==> src/rtl/rom_stream_pkg.sv <==
// Shared definitions for the ROM stream reader.
// Holds the reader state encoding, the ROM image (address/data pairs),
// the fill value for unlisted addresses and the output buffer depth.
package rom_stream_pkg;

    // Reader control states
    typedef enum logic [1:0] {
        ST_IDLE  = 2'd0,
        ST_ISSUE = 2'd1,
        ST_DRAIN = 2'd2,
        ST_DONE  = 2'd3
    } state_e;

    // ROM image: ROM_ADDR[i] holds ROM_DATA[i]; everything else is the fill value
    localparam int unsigned ROM_ENTRIES = 6;
    localparam int unsigned ROM_ADDR [ROM_ENTRIES] = '{0, 1, 2, 3, 4, 6};
    localparam int unsigned ROM_DATA [ROM_ENTRIES] = '{3, 2, 1, 0, 4, 5};

    // Every bit of DEFAULT_DATA takes this value (all ones)
    localparam logic DEFAULT_FILL = 1'b1;

    // Output buffer depth, also the read credit limit
    localparam int unsigned FIFO_DEPTH = 2;

endpackage

==> src/rtl/rom_sync.sv <==
// Registered-output table ROM with one cycle of read latency.
// Ports:
//   clk_i, reset_i : clock and synchronous active-high reset
//   en_i           : read strobe; data_o updates on the next edge only when set
//   addr_i         : read address
//   data_o         : registered ROM word
import rom_stream_pkg::*;

module rom_sync #(
    parameter int unsigned           ADDR_WIDTH   = 12,
    parameter int unsigned           DATA_WIDTH   = 8,
    parameter logic [DATA_WIDTH-1:0] DEFAULT_DATA = {DATA_WIDTH{DEFAULT_FILL}}
) (
    input  logic                  clk_i,
    input  logic                  reset_i,
    input  logic                  en_i,
    input  logic [ADDR_WIDTH-1:0] addr_i,
    output logic [DATA_WIDTH-1:0] data_o
);

    logic [DATA_WIDTH-1:0] lookup_c;
    logic [DATA_WIDTH-1:0] data_q;

    // Table lookup; unlisted addresses fall through to the fill value
    always_comb begin
        lookup_c = DEFAULT_DATA;
        for (int unsigned i = 0; i < ROM_ENTRIES; i++) begin
            if (addr_i == ADDR_WIDTH'(ROM_ADDR[i])) begin
                lookup_c = DATA_WIDTH'(ROM_DATA[i]);
            end
        end
    end

    // Output register
    always_ff @(posedge clk_i) begin
        if (reset_i) begin
            data_q <= '0;
        end else if (en_i) begin
            data_q <= lookup_c;
        end
    end

    assign data_o = data_q;

endmodule

==> src/rtl/rom_stream_reader.sv <==
// Burst reader: accepts {addr, len, dir} commands and streams ROM words out
// over a valid/ready interface with a 2-entry output buffer and credit-based
// read issue, so backpressure never drops or duplicates a word.
// Ports:
//   clk_i, reset_i                : clock and synchronous active-high reset
//   cmd_valid_i / cmd_ready_o     : command handshake (ready only in IDLE)
//   cmd_addr_i, cmd_len_i, cmd_dir_i : start address, word count, 0=inc 1=dec
//   out_valid_o / out_ready_i     : output word handshake
//   out_data_o, out_last_o        : ROM word and final-word flag
//   done_o                        : one-cycle pulse when the burst has drained
import rom_stream_pkg::*;

module rom_stream_reader #(
    parameter int unsigned           ADDR_WIDTH   = 12,
    parameter int unsigned           DATA_WIDTH   = 8,
    parameter int unsigned           LEN_WIDTH    = 8,
    parameter logic [DATA_WIDTH-1:0] DEFAULT_DATA = {DATA_WIDTH{DEFAULT_FILL}}
) (
    input  logic                  clk_i,
    input  logic                  reset_i,
    input  logic                  cmd_valid_i,
    output logic                  cmd_ready_o,
    input  logic [ADDR_WIDTH-1:0] cmd_addr_i,
    input  logic [LEN_WIDTH-1:0]  cmd_len_i,
    input  logic                  cmd_dir_i,
    output logic                  out_valid_o,
    input  logic                  out_ready_i,
    output logic [DATA_WIDTH-1:0] out_data_o,
    output logic                  out_last_o,
    output logic                  done_o
);

    localparam int unsigned CNT_WIDTH = 2;

    // Control and burst registers
    state_e                 state_q;
    logic [ADDR_WIDTH-1:0]  addr_q;
    logic [LEN_WIDTH-1:0]   remain_q;
    logic                   dir_q;

    // One read may be in flight inside rom_sync at a time
    logic                   inflight_q;
    logic                   inflight_last_q;
    logic [DATA_WIDTH-1:0]  rom_data;

    // Output buffer
    logic [DATA_WIDTH-1:0]  fifo_data_q [FIFO_DEPTH];
    logic [DATA_WIDTH-1:0]  fifo_data_d [FIFO_DEPTH];
    logic [FIFO_DEPTH-1:0]  fifo_last_q, fifo_last_d;
    logic                   wr_ptr_q, wr_ptr_d;
    logic                   rd_ptr_q, rd_ptr_d;
    logic [CNT_WIDTH-1:0]   count_q, count_d;

    // Registered outputs
    logic                   cmd_ready_q;
    logic                   out_valid_q;
    logic [DATA_WIDTH-1:0]  out_data_q;
    logic                   out_last_q;
    logic                   done_q;

    logic                   pop_c;
    logic                   push_c;
    logic [CNT_WIDTH-1:0]   occupancy_c;
    logic                   credit_ok_c;
    logic                   issue_c;
    logic                   last_issue_c;

    // Credit: buffered words plus the in-flight read must fit in the buffer,
    // counting a word popped this cycle as already gone
    assign pop_c        = out_valid_q & out_ready_i;
    assign push_c       = inflight_q;
    assign occupancy_c  = count_q + CNT_WIDTH'(inflight_q);
    assign credit_ok_c  = (occupancy_c < CNT_WIDTH'(FIFO_DEPTH)) ||
                          ((occupancy_c == CNT_WIDTH'(FIFO_DEPTH)) && pop_c);
    assign issue_c      = (state_q == ST_ISSUE) && credit_ok_c;
    assign last_issue_c = issue_c && (remain_q == LEN_WIDTH'(1));

    rom_sync #(
        .ADDR_WIDTH   (ADDR_WIDTH),
        .DATA_WIDTH   (DATA_WIDTH),
        .DEFAULT_DATA (DEFAULT_DATA)
    ) u_rom (
        .clk_i   (clk_i),
        .reset_i (reset_i),
        .en_i    (issue_c),
        .addr_i  (addr_q),
        .data_o  (rom_data)
    );

    // Buffer next state: returning ROM word is pushed, accepted head is popped
    always_comb begin
        fifo_data_d = fifo_data_q;
        fifo_last_d = fifo_last_q;
        wr_ptr_d    = wr_ptr_q;
        rd_ptr_d    = rd_ptr_q;
        if (push_c) begin
            fifo_data_d[wr_ptr_q] = rom_data;
            fifo_last_d[wr_ptr_q] = inflight_last_q;
            wr_ptr_d              = ~wr_ptr_q;
        end
        if (pop_c) begin
            rd_ptr_d = ~rd_ptr_q;
        end
        count_d = count_q + CNT_WIDTH'(push_c) - CNT_WIDTH'(pop_c);
    end

    // State, datapath and registered outputs
    always_ff @(posedge clk_i) begin
        if (reset_i) begin
            state_q         <= ST_IDLE;
            addr_q          <= '0;
            remain_q        <= '0;
            dir_q           <= 1'b0;
            inflight_q      <= 1'b0;
            inflight_last_q <= 1'b0;
            for (int unsigned i = 0; i < FIFO_DEPTH; i++) begin
                fifo_data_q[i] <= '0;
            end
            fifo_last_q     <= '0;
            wr_ptr_q        <= 1'b0;
            rd_ptr_q        <= 1'b0;
            count_q         <= '0;
            cmd_ready_q     <= 1'b1;
            out_valid_q     <= 1'b0;
            out_data_q      <= '0;
            out_last_q      <= 1'b0;
            done_q          <= 1'b0;
        end else begin
            fifo_data_q     <= fifo_data_d;
            fifo_last_q     <= fifo_last_d;
            wr_ptr_q        <= wr_ptr_d;
            rd_ptr_q        <= rd_ptr_d;
            count_q         <= count_d;
            inflight_q      <= issue_c;
            inflight_last_q <= last_issue_c;

            // Output register shows the head of the next buffer state
            out_valid_q     <= (count_d != '0);
            out_data_q      <= fifo_data_d[rd_ptr_d];
            out_last_q      <= (count_d != '0) && fifo_last_d[rd_ptr_d];
            done_q          <= 1'b0;

            case (state_q)
                ST_IDLE: begin
                    if (cmd_valid_i && cmd_ready_q) begin
                        addr_q      <= cmd_addr_i;
                        remain_q    <= cmd_len_i;
                        dir_q       <= cmd_dir_i;
                        cmd_ready_q <= 1'b0;
                        state_q     <= (cmd_len_i != '0) ? ST_ISSUE : ST_DRAIN;
                    end
                end
                ST_ISSUE: begin
                    if (issue_c) begin
                        addr_q   <= dir_q ? (addr_q - ADDR_WIDTH'(1))
                                          : (addr_q + ADDR_WIDTH'(1));
                        remain_q <= remain_q - LEN_WIDTH'(1);
                        if (last_issue_c) begin
                            state_q <= ST_DRAIN;
                        end
                    end
                end
                ST_DRAIN: begin
                    if ((count_q == '0) && !inflight_q) begin
                        state_q <= ST_DONE;
                        done_q  <= 1'b1;
                    end
                end
                ST_DONE: begin
                    state_q     <= ST_IDLE;
                    cmd_ready_q <= 1'b1;
                end
                default: begin
                    state_q     <= ST_IDLE;
                    cmd_ready_q <= 1'b1;
                end
            endcase
        end
    end

    assign cmd_ready_o = cmd_ready_q;
    assign out_valid_o = out_valid_q;
    assign out_data_o  = out_data_q;
    assign out_last_o  = out_last_q;
    assign done_o      = done_q;

endmodule
==> config.mk <==
export PLATFORM = ihp-sg13g2
export DESIGN_NAME = rom_stream_reader
export DESIGN_NICKNAME = d
export VERILOG_FILES = /design/src/rtl/rom_stream_pkg.sv /design/src/rtl/rom_sync.sv /design/src/rtl/rom_stream_reader.sv
export SDC_FILE = /design/constraint.sdc
export NUM_CORES = 1
export LEC_CHECK = 0
export BUFFER_PORTS_ARGS = -buffer_cell sg13g2_buf_2
export CAP_MARGIN = 0
export CORE_MARGIN = 22
export CORE_UTILIZATION = 53
export CTS_CLUSTER_DIAMETER = 30
export DETAILED_ROUTE_END_ITERATION = 16
export GPL_TIMING_DRIVEN = 0
export PLACE_DENSITY = 0.77
export SLEW_MARGIN = 20
export SYNTH_ARGS = -nofsm -noshare
export SYNTH_HDL_FRONTEND = slang
export SYNTH_SLANG_ARGS = --single-unit
==> constraint.sdc <==
create_clock -name clk_i -period 1.1 [get_ports clk_i]
set_input_delay 0.055 -clock clk_i [delete_from_list [all_inputs] [get_ports clk_i]]
set_output_delay 0.055 -clock clk_i [all_outputs]
set_load 0.02 [all_outputs]
==> results.yml <==
run_status:
  outcome: "complete, but fails checks"
  failed_checks: "max-fanout violations, negative setup slack"
detailed_routing:
  drt-total-wl_mm: 15.0
  drtAntennaViolNets: 0
  avgViaCountPerCell: 6.09
  routed-wl-metal3_mm: 5.66
  metal2_length_mm: 7.93
  dr.pass1.iters: 5
  drt_iter0_drc: 271
  via_count: 3746
  drc_errors: 0
  wl_per_cell_um: 24.4
  dr_wl_metal4_mm: 1.38
synth:
  yosys-top-cells-count: "63 x dfrbpq_1, 48 x nand2_1, 43 x o21ai_1, 31 x a21oi_1, 30 x nor2_1"
  synth_most_common_cell: "dfrbpq_1"
  syn_area_mm2: 0.00642
  synth_top_area_share: 0.480
  synth_ff_type: "dfrbpq_1"
  synth_top_area_cell: "dfrbpq_1"
  synth.distinct_cells: 33
  seq_area_frac_synth: 0.480
  ys.warnings.count: 1
  synth_cells: 418
  synthTopCellsByArea: "dfrbpq_1 48%, o21ai_1 6.1%, nand2_1 5.4%, a21oi_1 4.4%, a21o_1 4.3%"
  synth_area_per_cell_um2: 15.4
  ys_ff_latch: 63
sta:
  period_share: 1.17
  fin_skew_ns: 0.00518
  worst_pin_slew_ns: 0.287
  postLayoutSetupSlackWorst_ns: -0.185
  fmax_mhz: 778
  grt_setup_unrepaired: "true"
  setup-tns-final_ns: -3.55
  relSlewSlack: 0.886
  finalSetupViolations: 32
  finalHoldViolCount: 0
  drv_slew: 0
  min_period_ns: 1.28
  drv_fanout: 1
worst_setup_path:
  worstSetupStartpointType: "flop"
  critical_path_required_ns: 1.29
  r2r_start: "inflight_q$_SDFF_PP0_"
  critPathArrivalTime_ns: 1.47
  worstReg2RegEnd: "remain_q[0]$_SDFFE_PP0P_"
  endpoint_kind: "flop"
  path_class: "flop to flop"
  r2r_setup_slack_ns: -0.18
  critPathMaxFanout: 8
  ff2ff_path_depth: 9
final_layout:
  layout-drive-gt1-share: 0.207
  multiInputGateArea_mm2: 0.00303
  area_delta_synth_final_pct: 36.5
  nFillCells: 509
  n_antenna_cell: 0
  fin_nets: 628
  regArea_mm2: 0.00310
  final_util: 0.754
floorplan:
  die_x_um: 154
  io_pins: 37
  die-area_mm2: 0.0237
  rows: 28
  die_h_um: 154
  tapCellCount: 0
  core_mm2: 0.0116
  start_util: 0.552
clock_tree:
  cts_buffer_depth: 2
  cts_root_buffer: "buf_4"
  cts_tree: "done"
  cts.sinks: 63
  cts_buffers: 17
  htreeDepth: 4
  clkTransAtPathRegs_ns: 0.04
  clk_latency_ns: 0.33
worst_hold_path:
  min_from: "cmd_addr_i[4]"
  min_to: "addr_q[4]$_SDFFE_PP0P_"
  min_path_type: "input port to flop"
  holdPathStages: 4
power:
  powerDensity_mw_per_mm2: 1170
  vdd_drop_max_v: 0.0159
  p_leak_nw: 242
placed_design:
  port_buffers: 35
  gp_congestion: 0.509
  dpl.hpwl_mm: 10.1
grt:
  grt_pass1_vias: 3534
  overflow: 0
  grt_pass1_wl_mm: 23.2
  grt_max_degree: 17
  track_usage: 0.0873
  grt_antenna_before_repair: 0
flow_run:
  maxCapViolations: 0
-- where the power goes --
| part | total [W] | switching, W | internal, W |
|---|---|---|---|
| sequential | 0.00425 | 0.000338 | 0.00391 |
| combinational | 0.00413 | 0.00213 | 0.00200 |
| clock | 0.00192 | 0.000693 | 0.00123 |
-- flip-flops by register name, indices dropped and copies added, names as in the netlist, 2 cells and up --
name	count
addr_q	12
count_q	2
fifo_data_q	16
fifo_last_q	2
out_data_o	8
remain_q	8
state_q	2
u_rom.data_o	4
-- area by class of cell --
type                       count  area share
sequential                    63       0.353
clock inverter                 1    0.000621
multi-input combinational    300       0.346
buffer                        19      0.0302
clock buffer                  30      0.0554
tie                           63      0.0521
timing repair buffer         111       0.145
inverter                      28      0.0174
-- what timing repair did --
item	4_1_cts	5_1_grt
pin swaps	21	16
gates resized for setup	81	15
endpoints found under the hold margin	20	1
hold buffers	12	1
setup buffers	37	6
setup endpoints to repair	55	42
-- metrics by stage --
stage	hold WS [ns]	worst slack [ns]	power, W	instance area [um2]	cells
finish	0.00853	-0.185	0.0103	8770	615
global placement	0.236	-0.227	0.00688	7200	515
detailed placement	0.237	-0.541	0.00714	7350	536
global route	-0.000257	-0.278	0.0107	8770	615
CTS	-0.0373	-0.120	0.0100	8650	609
floorplan	0.205	-0.0296	0.00623	6880	480
-- critical path, cell delays in order, from the launching register on --
cell and delay, ns:
dfrbpq_2 0.20, and2_1 0.11, a221oi_1 0.10, buf_2 0.11, o21ai_1 0.11, buf_4 0.14, buf_8 0.08, buf_16 0.07
o21ai_1 0.05, a221oi_1 0.15
-- cell usage in the layout, fill, tap and decap left out, types with 5 or more instances in the layout --
cell | synthesis | final
a21o_1 | 22 | 22
a21oi_1 | 31 | 25
a21oi_2 | 0 | 6
a221oi_1 | 11 | 11
a22oi_1 | 8 | 8
and2_1 | 22 | 21
buf_1 | 17 | 57
buf_2 | 0 | 48
buf_4 | 6 | 8
buf_8 | 3 | 32
dfrbpq_1 | 63 | 56
dfrbpq_2 | 0 | 7
dlygate4sd3_1 | 0 | 13
inv_1 | 28 | 29
nand2_1 | 48 | 46
nand3_1 | 15 | 15
nand4_1 | 13 | 13
nor2_1 | 30 | 27
nor3_1 | 12 | 7
nor3_2 | 0 | 5
o21ai_1 | 43 | 43
tiehi | 1 | 63
-- per-layer routing --
layer,global-route usage,vias up,part of all wire
Metal5,0,-,0.0015
Metal4,0.00330,4,0.092
Metal3,0.118,246,0.38
Metal2,0.244,1667,0.53
Metal1,-,1829,-
-- how the worst max path moves through the flow --
stage / startpoint / to / depth (start not counted)
after floorplan: out_valid_o$_SDFF_PP0_ / out_last_o$_SDFF_PP0_ / 6
after global placement: count_q[1]$_SDFF_PP0_ / addr_q[7]$_SDFFE_PP0P_ / 6
after detailed placement: state_q[1]$_SDFFE_PP0P_ / u_rom.data_o[0]$_SDFFE_PP0P_ / 10
after CTS: state_q[1]$_SDFFE_PP0P_ / remain_q[0]$_SDFFE_PP0P_ / 9
after global routing: count_q[0]$_SDFF_PP0_ / remain_q[0]$_SDFFE_PP0P_ / 9
final: inflight_q$_SDFF_PP0_ / remain_q[0]$_SDFFE_PP0P_ / 9
-- logic make-up (layout without fill, tap and decap cells) --
group	count (synthesis)	count (layout)	share of synthesized area
AO/OA/AOI/OAI	115	115	0.186
multiplexers	5	5	0.0144
AND/OR/NAND/NOR	174	174	0.237
flip-flops	63	63	0.480
other	1	63	0.00113
XOR/XNOR	6	6	0.0136
buffers and inverters	54	189	0.0675
(Power assumes the default switching activity.)
